[config.mk]
export PLATFORM = ihp-sg13g2
export DESIGN_NAME = insmem_loader
export DESIGN_NICKNAME = d
export VERILOG_FILES = /design/src/rtl/cpu_pkg.sv /design/src/rtl/insmem_word_packer.sv /design/src/rtl/insmem_loader.sv
export SDC_FILE = /design/constraint.sdc
export NUM_CORES = 1
export LEC_CHECK = 0
export BUFFER_PORTS_ARGS = -buffer_cell sg13g2_buf_2
export CAP_MARGIN = 20
export CORE_ASPECT_RATIO = 0.5
export CORE_MARGIN = 22
export CORE_UTILIZATION = 36
export CTS_CLUSTER_DIAMETER = 60
export CTS_CLUSTER_SIZE = 6
export DETAILED_ROUTE_END_ITERATION = 7
export GPL_ROUTABILITY_DRIVEN = 0
export GPL_TIMING_DRIVEN = 0
export HOLD_SLACK_MARGIN = 0.05
export SYNTH_ARGS = -nofsm -noshare
export SYNTH_HDL_FRONTEND = slang
export SYNTH_SLANG_ARGS = --single-unit
[constraint.sdc]
create_clock -name clk -period 2.46 [get_ports clk]
set_clock_uncertainty 0.1 [all_clocks]
set_input_delay 0.492 -clock clk [delete_from_list [all_inputs] [get_ports clk]]
set_output_delay 0.492 -clock clk [all_outputs]
set_load 0.03 [all_outputs]
[src/rtl/cpu_pkg.sv]
// Shared CPU definitions: memory geometry, instruction type encodings and
// the instruction-memory loader state set.
package cpu_pkg;

  localparam int ADDR_W = 6;
  localparam int DATA_W = 32;
  localparam int BYTE_W = 8;

  localparam logic [1:0] TYPE_R   = 2'b00;
  localparam logic [1:0] TYPE_I   = 2'b01;
  localparam logic [1:0] TYPE_LSM = 2'b10;
  localparam logic [1:0] TYPE_BAD = 2'b11;

  typedef enum logic [2:0] {
    ST_IDLE,
    ST_RECV,
    ST_WRITE,
    ST_DONE,
    ST_ERR
  } loader_state_e;

  function automatic logic type_legal(input logic [1:0] t);
    case (t)
      TYPE_R, TYPE_I, TYPE_LSM: return 1'b1;
      TYPE_BAD:                 return 1'b0;
      default:                  return 1'b0;
    endcase
  endfunction

endpackage

[src/rtl/insmem_word_packer.sv]
// Assembles little-endian byte stream into instruction words; word_valid
// flags the byte that completes a word, with word_next holding the full word.
module insmem_word_packer #(
  parameter int BYTE_W = 8,
  parameter int DATA_W = 32
) (
  input  logic              clk,
  input  logic              rst_n,
  input  logic              clear,
  input  logic              take,
  input  logic [BYTE_W-1:0] in_data,
  output logic [DATA_W-1:0] word_next,
  output logic              word_valid
);

  localparam int BYTES = DATA_W / BYTE_W;
  localparam int IDX_W = $clog2(BYTES);
  localparam logic [IDX_W-1:0] LAST_IDX = IDX_W'(BYTES - 1);

  logic [IDX_W-1:0]  byte_idx;
  logic [DATA_W-1:0] word_q;

  // word_next includes the byte being accepted this cycle so the FSM can
  // register the complete word on the same edge that takes the last byte.
  always_comb begin
    word_next = word_q;
    word_next[BYTE_W*byte_idx +: BYTE_W] = in_data;
  end

  assign word_valid = take && (byte_idx == LAST_IDX);

  always_ff @(posedge clk or negedge rst_n) begin
    if (!rst_n) begin
      byte_idx <= '0;
      word_q   <= '0;
    end else if (clear) begin
      byte_idx <= '0;
      word_q   <= '0;
    end else if (take) begin
      byte_idx <= byte_idx + 1'b1;
      word_q   <= word_next;
    end
  end

endmodule

[src/rtl/insmem_loader.sv]
// Instruction-memory loader: packs a byte stream into words, writes them at
// consecutive addresses from 0 and holds the CPU while loading.
//
// state    | meaning
// ---------+--------------------------------------------------------------
// ST_IDLE  | waiting for start, CPU released
// ST_RECV  | accepting stream bytes for the current word
// ST_WRITE | one cycle: word written (wr_en) or rejected for bad type
// ST_DONE  | all words written, done held until next start
// ST_ERR   | bad type or illegal count, err held, CPU kept in hold
module insmem_loader #(
  parameter int ADDR_W = cpu_pkg::ADDR_W,
  parameter int DATA_W = cpu_pkg::DATA_W,
  parameter int BYTE_W = cpu_pkg::BYTE_W
) (
  input  logic              clk,
  input  logic              rst_n,
  input  logic              start,
  input  logic              abort,
  input  logic [ADDR_W:0]   num_words,
  input  logic              in_valid,
  input  logic [BYTE_W-1:0] in_data,
  output logic              in_ready,
  output logic              wr_en,
  output logic [ADDR_W-1:0] wr_addr,
  output logic [DATA_W-1:0] wr_data,
  output logic              cpu_hold,
  output logic              busy,
  output logic              done,
  output logic              err,
  output logic [ADDR_W-1:0] err_addr
);

  localparam logic [ADDR_W:0] MAX_WORDS = {1'b1, {ADDR_W{1'b0}}};

  cpu_pkg::loader_state_e state;

  logic [ADDR_W-1:0] addr;
  logic [ADDR_W:0]   num_q;
  logic              idle_like;
  logic              count_ok;
  logic              last_word;
  logic              take;
  logic              pk_clear;
  logic [DATA_W-1:0] word_next;
  logic              word_valid;

  assign idle_like = (state == cpu_pkg::ST_IDLE) || (state == cpu_pkg::ST_DONE) ||
                     (state == cpu_pkg::ST_ERR);
  assign count_ok  = (num_words != '0) && (num_words <= MAX_WORDS);
  assign last_word = ({1'b0, addr} == (num_q - 1'b1));
  assign take      = in_valid && in_ready && (state == cpu_pkg::ST_RECV) && !abort;
  assign pk_clear  = abort || (start && idle_like);

  insmem_word_packer #(
    .BYTE_W (BYTE_W),
    .DATA_W (DATA_W)
  ) u_packer (
    .clk        (clk),
    .rst_n      (rst_n),
    .clear      (pk_clear),
    .take       (take),
    .in_data    (in_data),
    .word_next  (word_next),
    .word_valid (word_valid)
  );

  always_ff @(posedge clk or negedge rst_n) begin
    if (!rst_n) begin
      state    <= cpu_pkg::ST_IDLE;
      addr     <= '0;
      num_q    <= '0;
      in_ready <= 1'b0;
      wr_en    <= 1'b0;
      wr_addr  <= '0;
      wr_data  <= '0;
      cpu_hold <= 1'b0;
      busy     <= 1'b0;
      done     <= 1'b0;
      err      <= 1'b0;
      err_addr <= '0;
    end else begin
      wr_en <= 1'b0;
      if (abort) begin
        state    <= cpu_pkg::ST_IDLE;
        addr     <= '0;
        in_ready <= 1'b0;
        cpu_hold <= 1'b0;
        busy     <= 1'b0;
        done     <= 1'b0;
        err      <= 1'b0;
        err_addr <= '0;
      end else begin
        case (state)
          cpu_pkg::ST_IDLE, cpu_pkg::ST_DONE, cpu_pkg::ST_ERR: begin
            if (start) begin
              done     <= 1'b0;
              cpu_hold <= 1'b1;
              addr     <= '0;
              if (count_ok) begin
                state    <= cpu_pkg::ST_RECV;
                num_q    <= num_words;
                in_ready <= 1'b1;
                busy     <= 1'b1;
                err      <= 1'b0;
              end else begin
                state    <= cpu_pkg::ST_ERR;
                err      <= 1'b1;
                err_addr <= '0;
              end
            end
          end
          cpu_pkg::ST_RECV: begin
            if (word_valid) begin
              state    <= cpu_pkg::ST_WRITE;
              in_ready <= 1'b0;
              if (cpu_pkg::type_legal(word_next[1:0])) begin
                wr_en   <= 1'b1;
                wr_addr <= addr;
                wr_data <= word_next;
              end
            end
          end
          cpu_pkg::ST_WRITE: begin
            // wr_en is high in this cycle exactly when the word was legal
            if (!wr_en) begin
              state    <= cpu_pkg::ST_ERR;
              busy     <= 1'b0;
              err      <= 1'b1;
              err_addr <= addr;
            end else if (last_word) begin
              state    <= cpu_pkg::ST_DONE;
              busy     <= 1'b0;
              cpu_hold <= 1'b0;
              done     <= 1'b1;
            end else begin
              state    <= cpu_pkg::ST_RECV;
              addr     <= addr + 1'b1;
              in_ready <= 1'b1;
            end
          end
          default: state <= cpu_pkg::ST_IDLE;
        endcase
      end
    end
  end

endmodule
==> report_table.html, run 1 <==
<table>
<tr><th>Metric</th><th>Value</th></tr>
<tr><th colspan="2">Run status</th></tr>
<tr><td>Result of the run</td><td>complete, but fails checks</td></tr>
<tr><td>Violated checks</td><td>max-fanout violations</td></tr>
<tr><th colspan="2">Synthesis</th></tr>
<tr><td>Area fraction of the dominant cell type after synthesis</td><td>around 55%</td></tr>
<tr><td>Largest area contributor in the synthesized netlist</td><td>dfrbpq_1</td></tr>
<tr><td>Number of warnings printed during yosys synthesis</td><td>1</td></tr>
<tr><td>Mean instance size in the synthesized netlist</td><td>approximately 17 um^2</td></tr>
<tr><td>Synthesized cell area</td><td>~8200 um^2</td></tr>
<tr><td>Sequential element share of the synthesized area</td><td>a little over half</td></tr>
<tr><td>Number of distinct library cells after synthesis</td><td>33</td></tr>
<tr><td>Synthesized Nets</td><td>between 500 and 600</td></tr>
<tr><td>Post-Syn Instances</td><td>~490</td></tr>
<tr><td>Largest cells by area after synthesis</td><td>dfrbpq_1, nand2_1, a21oi_1</td></tr>
<tr><td>Flops &amp; latches, synth</td><td>92</td></tr>
<tr><th colspan="2">Pwr</th></tr>
<tr><td>Internal power</td><td>about 3.1 mW</td></tr>
<tr><td>Proportion of total power due to net switching</td><td>about 16%</td></tr>
<tr><td>Fraction of power consumed by the clock network</td><td>between 30% and 40%</td></tr>
<tr><td>Power, Total</td><td>roughly 3.7 mW</td></tr>
<tr><td>P_sw</td><td>between 0.6 and 0.7 mW</td></tr>
<tr><td>Power per standard cell area</td><td>around 380 nW/um^2</td></tr>
<tr><td>Power share of the sequential group</td><td>a little under three fifths</td></tr>
<tr><td>Combinational power share</td><td>5.5%</td></tr>
<tr><td>Worst IR drop on VDD</td><td>0.01262 V</td></tr>
<tr><td>Lkg Pwr</td><td>about 860 nW</td></tr>
<tr><th colspan="2">Clock network</th></tr>
<tr><td>TritonCTS clock tree</td><td>done</td></tr>
<tr><td>Setup repair bufs after CTS</td><td>0</td></tr>
<tr><td>Cells resized by post-CTS repair</td><td>0</td></tr>
<tr><td>Clock-pin slew on the worst setup and hold paths</td><td>approximately 30 ps</td></tr>
<tr><td>Buffers from clock root to sink, at most</td><td>2</td></tr>
<tr><td>Total clock sinks</td><td>slightly above 90</td></tr>
<tr><td>Root cell of the clock tree</td><td>buf_8</td></tr>
<tr><td>Insertion delay to the later sink of the worst-skew pair</td><td>around 300 ps</td></tr>
<tr><td>Hold Buf Count CTS</td><td>0</td></tr>
<tr><td>CTS H-tree lvls</td><td>4</td></tr>
<tr><td>Total clock buffers created by CTS</td><td>17</td></tr>
<tr><th colspan="2">Timing</th></tr>
<tr><td>Total negative slack</td><td>0 ps</td></tr>
<tr><td>Maximum achievable frequency</td><td>just under 500 MHz</td></tr>
<tr><td>Setup violations, final</td><td>0</td></tr>
<tr><td>Max Slew Vio Count</td><td>0</td></tr>
<tr><td>Unrepaired setup endpoints after global routing</td><td>false</td></tr>
<tr><td>Final hold vios</td><td>0</td></tr>
<tr><td>Slew Limit Headroom</td><td>between 80 and 90%</td></tr>
<tr><td>Clock period minus final worst setup slack</td><td>2059 ps</td></tr>
<tr><td>Fin crit share</td><td>approximately 84%</td></tr>
<tr><td>Actual transition at the worst max-transition pin</td><td>352.5 ps</td></tr>
<tr><td>Pins over their fanout limit</td><td>1</td></tr>
<tr><th colspan="2">Cells and area</th></tr>
<tr><td>Number of antenna diodes</td><td>0</td></tr>
<tr><td>Number of cells in the finished layout apart from fillers</td><td>between 600 and 700</td></tr>
<tr><td>Most frequent standard cell in the layout excluding fill and tap cells</td><td>dfrbpq_1</td></tr>
<tr><td>Final net count</td><td>~630</td></tr>
<tr><td>Most frequent cells in the layout</td><td>dfrbpq_1, nand2_1, buf_2</td></tr>
<tr><td>Area added between synthesis and finish</td><td>19.68%</td></tr>
<tr><td>Fraction of final layout cells sized beyond drive strength 1</td><td>16.86%</td></tr>
<tr><td>Number of inserted filler cells in the final layout</td><td>~1.3k</td></tr>
<tr><th colspan="2">Critical path</th></tr>
<tr><td>Cell breakdown of the critical path</td><td>buf_8 &gt; buf_1 &gt; nand2b_2 &gt; nor4_2 &gt; and2_1 &gt; nand2_1 &gt; buf_4 &gt; buf_1 &gt; buf_4 &gt; buf_1 &gt; o21ai_1</td></tr>
<tr><td>Startpoint of the worst register-to-register path</td><td>state[0]$_DFFE_PN0P_</td></tr>
<tr><td>Worst Reg-to-Reg Cells</td><td>11</td></tr>
<tr><td>Worst-path cell with the longest stage delay</td><td>nor4_2</td></tr>
<tr><td>Element type at the critical path end</td><td>flip-flop</td></tr>
<tr><td>Crit-path max FO</td><td>8</td></tr>
<tr><td>Cell repeated most along the worst path</td><td>buf_1</td></tr>
<tr><td>Worst setup startpoint</td><td>state[0]$_DFFE_PN0P_</td></tr>
<tr><td>R2R Setup Slk</td><td>between 400 and 500 ps</td></tr>
<tr><td>Worst reg2reg endpoint</td><td>wr_data[3]$_DFFE_PN0P_</td></tr>
<tr><td>Signal arrival time at the worst endpoint</td><td>2120 ps</td></tr>
<tr><td>Critical path launch point type</td><td>flip-flop</td></tr>
<tr><td>Worst setup path end</td><td>wr_data[3]$_DFFE_PN0P_</td></tr>
<tr><td>Setup Crit Path Kind</td><td>flip-flop to flip-flop</td></tr>
<tr><td>Required time of the critical path</td><td>2520 ps</td></tr>
<tr><td>Stage delay of the slowest cell on the critical path</td><td>around 320 ps</td></tr>
<tr><th colspan="2">Floorplan</th></tr>
<tr><td>Placeable core area</td><td>about 23,000 um^2</td></tr>
<tr><td>Number of top-level pins</td><td>70</td></tr>
<tr><td>Die Footprint</td><td>just under 40,000 um^2</td></tr>
<tr><td>Floorplan row count</td><td>28</td></tr>
<tr><td>Initial core utilization</td><td>a little over a third</td></tr>
<tr><td># Taps</td><td>0</td></tr>
<tr><td>DIE WIDTH</td><td>between 200 and 300 um</td></tr>
<tr><td>Height of the chip</td><td>150.8 um</td></tr>
<tr><th colspan="2">Global route</th></tr>
<tr><td>Wire length of the first global-routing pass</td><td>26,930 um</td></tr>
<tr><td>GR Util Metal2</td><td>approximately 17%</td></tr>
<tr><td>Metal4 Track Usage GR</td><td>less than 1%</td></tr>
<tr><td>Via count of the first global-routing pass</td><td>~3.9k</td></tr>
<tr><td>Overflow left after global routing</td><td>0</td></tr>
<tr><td>GR Util Metal3</td><td>approximately 8.2%</td></tr>
<tr><td>Number of antenna violations at the first check in global routing</td><td>0</td></tr>
<tr><td>Global routing's busiest layer</td><td>Metal2</td></tr>
<tr><td>Global-route total usage across every layer</td><td>6.110%</td></tr>
<tr><td>Pin count of the biggest net entering global routing</td><td>17</td></tr>
<tr><th colspan="2">Routing</th></tr>
<tr><td>Initial DRC Count</td><td>202</td></tr>
<tr><td>Number of optimization iterations in the first detailed-route pass</td><td>4</td></tr>
<tr><td>Post-DR vias/cell</td><td>approximately 6.2</td></tr>
<tr><td>Routed WL</td><td>approximately 17,000 um</td></tr>
<tr><td>Routed wire per std cell</td><td>about 29 um</td></tr>
<tr><td>Total vias in the final route</td><td>3,796</td></tr>
<tr><td>Number of DRC violations after detailed routing</td><td>0</td></tr>
<tr><td>Detail Route Antenna Nets</td><td>0</td></tr>
<tr><th colspan="2">Job</th></tr>
<tr><td>Reported max-cap violation count</td><td>0</td></tr>
<tr><th colspan="2">Placed design</th></tr>
<tr><td>Estimated wirelength of the detail-placed design</td><td>13,150 um</td></tr>
<tr><td>Port Buffers</td><td>61</td></tr>
<tr><td>Cell count after placement</td><td>590</td></tr>
<tr><th colspan="2">Min path</th></tr>
<tr><td>Kind of path behind the tightest hold check</td><td>flip-flop to flip-flop</td></tr>
</table>
## cell families after synthesis
kind of cell | after synthesis | synth area share, %
flops | 92 | 54.92
xor+xnor | 8 | 1.415
mux | 20 | 4.422
simple gates | 188 | 19.50
compound gates | 120 | 13.68
buf+inv | 61 | 6.058
## stage by stage
stage	setup slack, ps	instance area, um^2	hold slack (ps)	utilization (%)
4_1_cts	366.9	9821	185.0	43.54
3_3_place_gp	434.1	8760	172.9	38.84
6_report	400.6	9821	184.8	43.54
5_1_grt	217.4	9821	197.8	43.54
3_5_place_dp	324.9	9050	177.8	40.12
2_1_floorplan	813.2	8207	175.6	-
## final cells by class
type / instances / area, um^2 / share of cell area (%)
repair buffers: 101 / 843.7 / 8.590
clock buffers: 17 / 749.3 / 7.630
multi-input cells: 336 / 3202 / 32.61
clock inverters: 4 / 21.77 / 0.2217
inverters: 23 / 127.0 / 1.293
plain buffers: 38 / 370.1 / 3.769
flip-flops and latches: 92 / 4507 / 45.89
## critical path, delay by kind of cell, from the launching register on
kind | cells | cell delay, ps
flops | 1 | 190
buf+inv | 6 | 820
simple gates | 4 | 700
compound gates | 1 | 120
## power by group through the flow
stage	clock [mW]	sequential, mW	combinational (mW)
final	1.44	2.09	0.204
after global routing	1.50	2.09	0.224
after floorplan	0	2.10	0.126
after global placement	0	2.11	0.190
after CTS	1.45	2.09	0.204
after detailed placement	0	2.11	0.203
## state kept, by name (all words and copies together) (netlist names), 2 cells and up
signal / count
num_q: 7
wr_addr: 6
wr_data: 32
state: 3
u_packer.word_q: 24
u_packer.byte_idx: 2
err_addr: 6
addr: 6
## layer usage
metal / wire length, um / vias to the layer above
Metal5: 2 / -
Metal2: 10480 / 1778
Metal1: - / 1950
Metal3: 6616 / 66
Metal4: 328 / 2
## cell usage after synthesis
master	instances
mux2_1	20
a21o_1	5
inv_2	1
nand2b_2	1
and2_1	23
xnor2_1	5
nor3_1	2
and3_1	1
nand2_2	2
buf_8	2
a22oi_1	3
buf_2	6
buf_1	23
dfrbpq_1	92
o21ai_1	53
nor2b_1	9
or3_1	1
nor4_2	2
inv_1	22
nand3_1	3
or2_1	1
nor2_2	3
buf_4	7
nand2_1	88
nand2b_1	10
xor2_1	3
nor3_2	1
a21oi_1	57
nand3b_1	3
a221oi_1	2
nand4_1	13
nor4_1	3
nor2_1	22
## worst min path at each step
stage                                   startpoint                        endpoint  slack (ps)  cells after the start
global route                wr_addr[3]$_DFFE_PN0P_          wr_addr[3]$_DFFE_PN0P_         200                      2
CTS                         wr_addr[3]$_DFFE_PN0P_          wr_addr[3]$_DFFE_PN0P_         190                      2
floorplan           u_packer.word_q[2]$_DFFE_PN0P_  u_packer.word_q[2]$_DFFE_PN0P_         180                      2
detailed placement         wr_data[21]$_DFFE_PN0P_         wr_data[21]$_DFFE_PN0P_         180                      2
finish                      wr_addr[3]$_DFFE_PN0P_          wr_addr[3]$_DFFE_PN0P_         180                      2
global placement            wr_addr[3]$_DFFE_PN0P_          wr_addr[3]$_DFFE_PN0P_         170                      2
Power figures use the tool's default switching activity.
==> run 2: changes to the inputs <==
clock period = 1.95 ns   (was 2.46 ns; I/O delays follow)
==> run 2 against run 1 <==
- the run still ends with max-fanout violations unresolved
- critical path depth unchanged
- flip-flop and latch count unchanged
- highest routed layer is now Metal4
- critical endpoint is now wr_data[5]$_DFFE_PN0P_
- wire length decreased by 0.22%
- largest cell class unchanged
==> report_table.html, run 2 (same netlist as run 1, synthesis figures left out) <==
<table>
<tr><th>Metric</th><th>Value</th></tr>
<tr><th colspan="2">Global route</th></tr>
<tr><td>Number of antenna violations at the first check in global routing</td><td>0 (unchanged)</td></tr>
<tr><td>Via count of the first global-routing pass</td><td>3,862 (+0.078%)</td></tr>
<tr><td>Pin count of the biggest net entering global routing</td><td>17 (unchanged)</td></tr>
<tr><td>Overflow left after global routing</td><td>0 (unchanged)</td></tr>
<tr><td>Global-route total usage across every layer</td><td>6.118% (+0.0076 points)</td></tr>
<tr><td>Wire length of the first global-routing pass</td><td>26,960 um (+0.13%)</td></tr>
<tr><th colspan="2">Cells and area</th></tr>
<tr><td>Most frequent cells in the layout</td><td>dfrbpq_1, nand2_1, buf_2</td></tr>
<tr><td>Number of flip-flops in the largest register</td><td>32 (unchanged)</td></tr>
<tr><td>Number of antenna diodes</td><td>0 (unchanged)</td></tr>
<tr><td>Biggest regs</td><td>wr_data: 32 flops, u_packer.word_q: 24 flops, num_q: 7 flops</td></tr>
<tr><td>Register with the most flip-flops</td><td>wr_data</td></tr>
<tr><td>Area added between synthesis and finish</td><td>19.79% (about the same)</td></tr>
<tr><td>Most frequent standard cell in the layout excluding fill and tap cells</td><td>dfrbpq_1</td></tr>
<tr><td>Fraction of final layout cells sized beyond drive strength 1</td><td>16.99% (+0.14 points)</td></tr>
<tr><td>Number of cells in the finished layout apart from fillers</td><td>612 (+0.16%)</td></tr>
<tr><td>Final net count</td><td>630 (+0.16%)</td></tr>
<tr><th colspan="2">Placed design</th></tr>
<tr><td>Estimated wirelength of the detail-placed design</td><td>13,150 um (unchanged)</td></tr>
<tr><td>Cell count after placement</td><td>590 (unchanged)</td></tr>
<tr><td>Port Buffers</td><td>61 (unchanged)</td></tr>
<tr><th colspan="2">Timing</th></tr>
<tr><td>Post-route worst hold slack</td><td>184.4 ps (-0.4580 ps)</td></tr>
<tr><td>Actual transition at the worst max-transition pin</td><td>349.1 ps (-3.427 ps)</td></tr>
<tr><td>Final hold vios</td><td>0 (unchanged)</td></tr>
<tr><td>Clock period minus final worst setup slack</td><td>1765 ps (-294.7 ps)</td></tr>
<tr><td>Slew Limit Headroom</td><td>86.08% (+0.14 points)</td></tr>
<tr><td>Fin crit share</td><td>90.50% (+6.8 points)</td></tr>
<tr><td>Pins over their fanout limit</td><td>1 (unchanged)</td></tr>
<tr><td>Max Slew Vio Count</td><td>0 (unchanged)</td></tr>
<tr><td>Setup violations, final</td><td>0 (unchanged)</td></tr>
<tr><td>Maximum achievable frequency</td><td>566.7 MHz (+17%)</td></tr>
<tr><td>Unrepaired setup endpoints after global routing</td><td>false</td></tr>
<tr><th colspan="2">Routing</th></tr>
<tr><td>Routed WL</td><td>17,380 um (-0.22%)</td></tr>
<tr><td>Routed wire per std cell</td><td>28.41 um (-0.39%)</td></tr>
<tr><td>Initial DRC Count</td><td>233 (+15%)</td></tr>
<tr><td>Number of optimization iterations in the first detailed-route pass</td><td>5 (+1)</td></tr>
<tr><td>Amount of wire on Metal3 after detailed routing</td><td>6619 um (about the same)</td></tr>
<tr><td>Post-DR vias/cell</td><td>6.237 (+0.39%)</td></tr>
<tr><td>Total vias in the final route</td><td>3,817 (+0.55%)</td></tr>
<tr><td>Wire length on Metal2</td><td>10,220 um (-2.4%)</td></tr>
<tr><td>Detail Route Antenna Nets</td><td>0 (unchanged)</td></tr>
<tr><td>Metal4 WL post-DR</td><td>544 um (+66%)</td></tr>
<tr><td>Number of DRC violations after detailed routing</td><td>0 (unchanged)</td></tr>
<tr><th colspan="2">Critical path</th></tr>
<tr><td>Element type at the critical path end</td><td>flip-flop</td></tr>
<tr><td>Signal arrival time at the worst endpoint</td><td>1830 ps (-290 ps)</td></tr>
<tr><td>Worst reg2reg endpoint</td><td>wr_data[5]$_DFFE_PN0P_</td></tr>
<tr><td>Setup Crit Path Kind</td><td>flip-flop to flip-flop</td></tr>
<tr><td>R2R Setup Slk</td><td>190 ps (-220 ps)</td></tr>
<tr><td>Stage delay of the slowest cell on the critical path</td><td>190 ps (-130 ps)</td></tr>
<tr><td>Cell breakdown of the critical path</td><td>buf_8 &gt; buf_1 &gt; nand2b_2 &gt; nor4_2 &gt; and2_1 &gt; nand2_1 &gt; buf_4 &gt; buf_2 &gt; buf_4 &gt; buf_1 &gt; o21ai_1</td></tr>
<tr><td>Required time of the critical path</td><td>2010 ps (-510 ps)</td></tr>
<tr><td>Worst Reg-to-Reg Cells</td><td>11 (unchanged)</td></tr>
<tr><td>Startpoint of the worst register-to-register path</td><td>state[0]$_DFFE_PN0P_</td></tr>
<tr><td>Crit-path max FO</td><td>8 (unchanged)</td></tr>
<tr><td>WP buf/inv</td><td>6 (unchanged)</td></tr>
<tr><td>Worst-path cell with the longest stage delay</td><td>dfrbpq_1</td></tr>
<tr><td>Kind of cell adding the most delay to the critical path</td><td>buffers and inverters</td></tr>
<tr><td>Critical path launch point type</td><td>flip-flop</td></tr>
<tr><th colspan="2">Clock network</th></tr>
<tr><td>TritonCTS clock tree</td><td>done</td></tr>
<tr><td>Total clock sinks</td><td>92 (unchanged)</td></tr>
<tr><td>Buffers from clock root to sink, at most</td><td>2 (unchanged)</td></tr>
<tr><td>Root cell of the clock tree</td><td>buf_8</td></tr>
<tr><td>Clock-pin slew on the worst setup and hold paths</td><td>30 ps (about the same)</td></tr>
<tr><td>Total clock buffers created by CTS</td><td>17 (unchanged)</td></tr>
<tr><td>Insertion delay to the later sink of the worst-skew pair</td><td>300 ps (about the same)</td></tr>
<tr><td>CTS H-tree lvls</td><td>4 (unchanged)</td></tr>
<tr><th colspan="2">Pwr</th></tr>
<tr><td>Worst IR drop on VDD</td><td>0.01584 V (+26%)</td></tr>
<tr><td>Fraction of power consumed by the clock network</td><td>38.6% (about the same)</td></tr>
<tr><td>Proportion of total power due to net switching</td><td>16.21% (-0.086 points)</td></tr>
<tr><td>Power share of the sequential group</td><td>55.9% (about the same)</td></tr>
<tr><td>P_sw</td><td>0.7635 mW (+25%)</td></tr>
<tr><td>Internal power</td><td>3.945 mW (+26%)</td></tr>
<tr><td>Power, Total</td><td>4.710 mW (+26%)</td></tr>
<tr><td>Power per standard cell area</td><td>479.1 nW/um^2 (+26%)</td></tr>
<tr><td>Combinational power share</td><td>5.5% (about the same)</td></tr>
<tr><td>Lkg Pwr</td><td>855.9 nW (about the same)</td></tr>
<tr><th colspan="2">Floorplan</th></tr>
<tr><td>DIE WIDTH</td><td>257.5 um (unchanged)</td></tr>
<tr><td># Taps</td><td>0 (unchanged)</td></tr>
<tr><td>Die Footprint</td><td>38,820 um^2 (unchanged)</td></tr>
<tr><td>Initial core utilization</td><td>36.38% (unchanged)</td></tr>
<tr><td>Placeable core area</td><td>22,560 um^2 (unchanged)</td></tr>
<tr><td>Floorplan row count</td><td>28 (unchanged)</td></tr>
<tr><td>Number of top-level pins</td><td>70 (unchanged)</td></tr>
<tr><td>Height of the chip</td><td>150.8 um (unchanged)</td></tr>
<tr><th colspan="2">Min path</th></tr>
<tr><td>Kind of path behind the tightest hold check</td><td>flip-flop to flip-flop</td></tr>
<tr><td>Worst hold stages</td><td>2 (unchanged)</td></tr>
<tr><td>Hold path startpoint</td><td>wr_addr[3]$_DFFE_PN0P_</td></tr>
<tr><td>Capture endpoint of the worst hold path</td><td>wr_addr[3]$_DFFE_PN0P_</td></tr>
<tr><th colspan="2">Run status</th></tr>
<tr><td>Violated checks</td><td>max-fanout violations</td></tr>
<tr><td>Result of the run</td><td>complete, but fails checks</td></tr>
<tr><th colspan="2">Job</th></tr>
<tr><td>Reported max-cap violation count</td><td>0 (unchanged)</td></tr>
</table>
[run 2: changes by cell type in the layout (fill, tap and decap cells not counted), sizes merged]
cell and change:
buf +1
[run 2: worst max path at each step]
stage / start / to / slack [ps] / depth (start not counted)
finish: state[0]$_DFFE_PN0P_ / wr_data[5]$_DFFE_PN0P_ / 190 / 11
global route: state[0]$_DFFE_PN0P_ / wr_data[10]$_DFFE_PN0P_ / 20 / 11
CTS: state[0]$_DFFE_PN0P_ / wr_data[23]$_DFFE_PN0P_ / 90 / 11
detailed placement: state[0]$_DFFE_PN0P_ / wr_data[6]$_DFFE_PN0P_ / -120 / 11
global placement: rst_n / wr_data[1]$_DFFE_PN0P_ / 30 / 1
floorplan: num_words[2] / err_addr[0]$_DFFE_PN0P_ / 410 / 7
[run 2: timing repair]
item / CTS / global route
pin swaps: 1 / 0
endpoints found under the setup margin: 28 / 14
gates resized for setup: 0 / 1
setup buffers: 1 / 0
hold buffers: 0 / 0
[run 2: area by class of cell]
cell class              instances  area, um^2
plain buffers                  38       370.1
clock buffers                  17       749.3
clock inverters                 4       21.77
fillers                      1339       12730
inverters                      23       127.0
multi-input cells             336        3202
flip-flops and latches         92        4507
repair buffers                102       852.8
[run 2: worst min-delay path, cell delays in order (launching register included)]
cell and delay, ps:
dfrbpq_1 180, nand2_1 40, o21ai_1 40
[run 2: power groups by stage]
stage	clock network, mW	logic, mW	registers [mW]
2_1_floorplan	0	0.159	2.65
3_3_place_gp	0	0.239	2.66
3_5_place_dp	0	0.256	2.66
4_1_cts	1.83	0.258	2.63
5_1_grt	1.90	0.283	2.64
6_report	1.82	0.257	2.63
[run 2: layer usage]
layer / part of all wire (%) / global-route usage, % / up-vias
Metal5: 0 / 0 / -
Metal4: 3.1 / 0.03518 / 0
Metal3: 38 / 8.210 / 86
Metal2: 59 / 17.45 / 1778
Metal1: - / - / 1953
[run 2: metrics by stage]
step | worst slack (ps) | util, % | instance area [um^2] | setup TNS (ps)
6_report | 185.3 | 43.58 | 9830 | 0
5_1_grt | 18.88 | 43.58 | 9830 | 0
3_3_place_gp | 26.08 | 38.84 | 8760 | 0
3_5_place_dp | -116.2 | 40.12 | 9050 | -1866
2_1_floorplan | 405.2 | - | 8207 | 0
4_1_cts | 87.96 | 43.57 | 9829 | 0
==> run 3: changes to the inputs <==
SETUP_SLACK_MARGIN = 0.3   (was unset)
==> run 3 against run 2 <==
- the run still ends with max-fanout violations unresolved
- die area is the same
- total power is 0.16% higher
- worst setup slack improved by 180 ps
- via count increased by 1.2%
- register-to-register slack better by 180 ps
- flip-flop and latch count did not move
- design area is 1.3% higher
- global-route usage barely moved
- core utilization up 0.58 points
==> report_table.html, run 3 (same netlist as run 1, synthesis figures left out) <==
<table>
<tr><th>Metric</th><th>Value</th></tr>
<tr><th colspan="2">Run status</th></tr>
<tr><td>Result of the run</td><td>complete, but fails checks</td></tr>
<tr><td>Violated checks</td><td>max-fanout violations</td></tr>
<tr><th colspan="2">Global route</th></tr>
<tr><td>Via count of the first global-routing pass</td><td>3,869 (+0.18%)</td></tr>
<tr><td>Pin count of the biggest net entering global routing</td><td>17 (unchanged)</td></tr>
<tr><td>Metal4 Track Usage GR</td><td>0.03518% (unchanged)</td></tr>
<tr><td>GR Util Metal2</td><td>17.44% (about the same)</td></tr>
<tr><td>Wire length of the first global-routing pass</td><td>26,940 um (-0.11%)</td></tr>
<tr><td>Overflow left after global routing</td><td>0 (unchanged)</td></tr>
<tr><td>Number of antenna violations at the first check in global routing</td><td>0 (unchanged)</td></tr>
<tr><td>Global routing's busiest layer</td><td>Metal2</td></tr>
<tr><td>Global-route total usage across every layer</td><td>6.113% (about the same)</td></tr>
<tr><td>GR Util Metal3</td><td>8.202% (-0.0088 points)</td></tr>
<tr><th colspan="2">Cells and area</th></tr>
<tr><td>Number of flip-flops in the largest register</td><td>32 (unchanged)</td></tr>
<tr><td>Number of antenna diodes</td><td>0 (unchanged)</td></tr>
<tr><td>Finished layout cell area</td><td>9961 um^2 (+1.3%)</td></tr>
<tr><td>Final net count</td><td>636 (+0.95%)</td></tr>
<tr><td>Number of cells in the finished layout apart from fillers</td><td>618 (+0.98%)</td></tr>
<tr><td>Fin util</td><td>44.16% (+0.58 points)</td></tr>
<tr><td>Most frequent cells in the layout</td><td>dfrbpq_1, nand2_1, buf_2</td></tr>
<tr><td>Biggest regs</td><td>wr_data: 32 flops, u_packer.word_q: 24 flops, num_q: 7 flops</td></tr>
<tr><td>Fraction of final layout cells sized beyond drive strength 1</td><td>19.42% (+2.4 points)</td></tr>
<tr><td>Register with the most flip-flops</td><td>wr_data</td></tr>
<tr><td>Most frequent standard cell in the layout excluding fill and tap cells</td><td>dfrbpq_1</td></tr>
<tr><td>Area added between synthesis and finish</td><td>21.38%</td></tr>
<tr><th colspan="2">Routing</th></tr>
<tr><td>Wire length on Metal2</td><td>10,410 um (+1.9%)</td></tr>
<tr><td>Initial DRC Count</td><td>207 (-11%)</td></tr>
<tr><td>Number of DRC violations after detailed routing</td><td>0 (unchanged)</td></tr>
<tr><td>Routed wire per std cell</td><td>28.52 um (+0.39%)</td></tr>
<tr><td>Amount of wire on Metal3 after detailed routing</td><td>6642 um (+0.35%)</td></tr>
<tr><td>Routed WL</td><td>17,620 um (+1.4%)</td></tr>
<tr><td>Detail Route Antenna Nets</td><td>0 (unchanged)</td></tr>
<tr><td>Post-DR vias/cell</td><td>6.252 (+0.25%)</td></tr>
<tr><td>Total vias in the final route</td><td>3,864 (+1.2%)</td></tr>
<tr><td>Number of optimization iterations in the first detailed-route pass</td><td>4 (-1)</td></tr>
<tr><td>Metal4 WL post-DR</td><td>571 um (+5.0%)</td></tr>
<tr><th colspan="2">Critical path</th></tr>
<tr><td>Signal arrival time at the worst endpoint</td><td>1640 ps (-190 ps)</td></tr>
<tr><td>Element type at the critical path end</td><td>flip-flop</td></tr>
<tr><td>Setup Crit Path Kind</td><td>flip-flop to flip-flop</td></tr>
<tr><td>Cell breakdown of the critical path</td><td>buf_8 &gt; buf_4 &gt; nand2b_2 &gt; nor4_2 &gt; buf_1 &gt; and2_2 &gt; nand2_2 &gt; buf_8 &gt; buf_8 &gt; buf_4 &gt; buf_4 &gt; o21ai_1</td></tr>
<tr><td>Stage delay of the slowest cell on the critical path</td><td>190 ps (about the same)</td></tr>
<tr><td>Worst-path cell with the longest stage delay</td><td>dfrbpq_1</td></tr>
<tr><td>Required time of the critical path</td><td>2010 ps (about the same)</td></tr>
<tr><td>Critical path launch point type</td><td>flip-flop</td></tr>
<tr><td>Crit-path max FO</td><td>8 (unchanged)</td></tr>
<tr><th colspan="2">Clock network</th></tr>
<tr><td>Root cell of the clock tree</td><td>buf_8</td></tr>
<tr><td>Hold Buf Count CTS</td><td>0 (unchanged)</td></tr>
<tr><td>CTS H-tree lvls</td><td>4 (unchanged)</td></tr>
<tr><td>Insertion delay to the later sink of the worst-skew pair</td><td>290 ps (about the same)</td></tr>
<tr><td>TritonCTS clock tree</td><td>done</td></tr>
<tr><td>Clock-pin slew on the worst setup and hold paths</td><td>30 ps (about the same)</td></tr>
<tr><td>Total clock sinks</td><td>92 (unchanged)</td></tr>
<tr><td>Buffers from clock root to sink, at most</td><td>2 (unchanged)</td></tr>
<tr><td>Total clock buffers created by CTS</td><td>17 (unchanged)</td></tr>
<tr><th colspan="2">Timing</th></tr>
<tr><td>Final hold vios</td><td>0 (unchanged)</td></tr>
<tr><td>Max Slew Vio Count</td><td>0 (unchanged)</td></tr>
<tr><td>Fin crit share</td><td>81.21% (-9.3 points)</td></tr>
<tr><td>Clock period minus final worst setup slack</td><td>1584 ps (-181.1 ps)</td></tr>
<tr><td>Unrepaired setup endpoints after global routing</td><td>true</td></tr>
<tr><td>Maximum achievable frequency</td><td>631.5 MHz (+11%)</td></tr>
<tr><td>Slew Limit Headroom</td><td>88.52% (+2.4 points)</td></tr>
<tr><td>Actual transition at the worst max-transition pin</td><td>288.0 ps (-61.13 ps)</td></tr>
<tr><td>Pins over their fanout limit</td><td>1 (unchanged)</td></tr>
<tr><td>Setup violations, final</td><td>0 (unchanged)</td></tr>
<tr><th colspan="2">Pwr</th></tr>
<tr><td>Proportion of total power due to net switching</td><td>16.20% (about the same)</td></tr>
<tr><td>Internal power</td><td>3.952 mW (+0.17%)</td></tr>
<tr><td>Worst IR drop on VDD</td><td>0.01562 V (-1.4%)</td></tr>
<tr><td>Lkg Pwr</td><td>849.4 nW (-0.77%)</td></tr>
<tr><td>Power, Total</td><td>4.717 mW (+0.16%)</td></tr>
<tr><td>Power per standard cell area</td><td>473.6 nW/um^2 (-1.2%)</td></tr>
<tr><td>Fraction of power consumed by the clock network</td><td>38.5% (about the same)</td></tr>
<tr><td>Power share of the sequential group</td><td>55.9% (about the same)</td></tr>
<tr><td>P_sw</td><td>0.7640 mW (about the same)</td></tr>
<tr><td>Combinational power share</td><td>5.6% (about the same)</td></tr>
<tr><th colspan="2">Floorplan</th></tr>
<tr><td># Taps</td><td>0 (unchanged)</td></tr>
<tr><td>Number of top-level pins</td><td>70 (unchanged)</td></tr>
<tr><td>Floorplan row count</td><td>28 (unchanged)</td></tr>
<tr><td>Die Footprint</td><td>38,820 um^2 (unchanged)</td></tr>
<tr><td>Placeable core area</td><td>22,560 um^2 (unchanged)</td></tr>
<tr><td>DIE WIDTH</td><td>257.5 um (unchanged)</td></tr>
<tr><td>Initial core utilization</td><td>36.38% (unchanged)</td></tr>
<tr><td>Height of the chip</td><td>150.8 um (unchanged)</td></tr>
<tr><th colspan="2">Placed design</th></tr>
<tr><td>Estimated wirelength of the detail-placed design</td><td>13,150 um (unchanged)</td></tr>
<tr><td>Cell count after placement</td><td>590 (unchanged)</td></tr>
<tr><td>Port Buffers</td><td>61 (unchanged)</td></tr>
<tr><td>DP Area</td><td>9050 um^2 (unchanged)</td></tr>
<tr><th colspan="2">Min path</th></tr>
<tr><td>Kind of path behind the tightest hold check</td><td>flip-flop to flip-flop</td></tr>
<tr><th colspan="2">Job</th></tr>
<tr><td>Reported max-cap violation count</td><td>0 (unchanged)</td></tr>
</table>
## run 3: worst paths after layout
| check | from | end | slack (ps) | cells after the start |
|---|---|---|---|---|
| worst max-delay path | state[0]$_DFFE_PN0P_ | wr_data[5]$_DFFE_PN0P_ | 370 | 12 |
| max in group asynchronous | rst_n | u_packer.word_q[15]$_DFFE_PN0P_ | 840 | 4 |
| worst min-delay path | wr_data[21]$_DFFE_PN0P_ | wr_data[21]$_DFFE_PN0P_ | 180 | 2 |
| worst min register to register | wr_data[21]$_DFFE_PN0P_ | wr_data[21]$_DFFE_PN0P_ | 180 | 2 |
| worst max register to register | state[0]$_DFFE_PN0P_ | wr_data[5]$_DFFE_PN0P_ | 370 | 12 |
| min in group asynchronous | rst_n | u_packer.word_q[23]$_DFFE_PN0P_ | 330 | 2 |
## run 3: timing repair
item	4_1_cts	5_1_grt
setup buffers	2	5
pin swaps	2	8
gates resized for setup	7	18
setup endpoints to repair	57	50
## run 3: per-layer routing
metal / share of wire, % / vias to the layer above
Metal3: 38 / 89
Metal1: - / 1969
Metal2: 59 / 1806
Metal5: 0 / -
Metal4: 3.2 / 0
## run 3: worst max-delay path: cells and delay by family (launching register included)
kind                   cells  cell delay [ps]
AND/OR/NAND/NOR            4              410
buffers and inverters      7              650
flip-flops                 1              190
AO/OA/AOI/OAI              1              100
## run 3: cell type report
cell class / instances / area (um^2)
Clock buffer: 17 / 749.3
Inverter: 23 / 127.0
Sequential cell: 92 / 4511
Buffer: 38 / 379.2
Clock inverter: 4 / 21.77
Fill cell: 1336 / 12600
Multi-Input combinational cell: 336 / 3211
Timing Repair Buffer: 108 / 961.6
## run 3: per-stage QoR
| stage | worst slack [ps] | TNS [ps] | hold slack, ps |
|---|---|---|---|
| 6_report | 366.4 | 0 | 180.9 |
| 3_5_place_dp | -116.2 | -1866 | 177.8 |
| 2_1_floorplan | 405.2 | 0 | 175.6 |
| 4_1_cts | 312.8 | 0 | 177.4 |
| 3_3_place_gp | 26.08 | 0 | 172.9 |
| 5_1_grt | 240.8 | 0 | 176.3 |
## run 3: power by group through the flow
| stage | Sequential [mW] | Clock (mW) | Combinational, mW |
|---|---|---|---|
| floorplan | 2.65 | 0 | 0.159 |
| global placement | 2.66 | 0 | 0.239 |
| detailed placement | 2.66 | 0 | 0.256 |
| CTS | 2.63 | 1.83 | 0.258 |
| global route | 2.64 | 1.90 | 0.290 |
| finish | 2.64 | 1.82 | 0.264 |
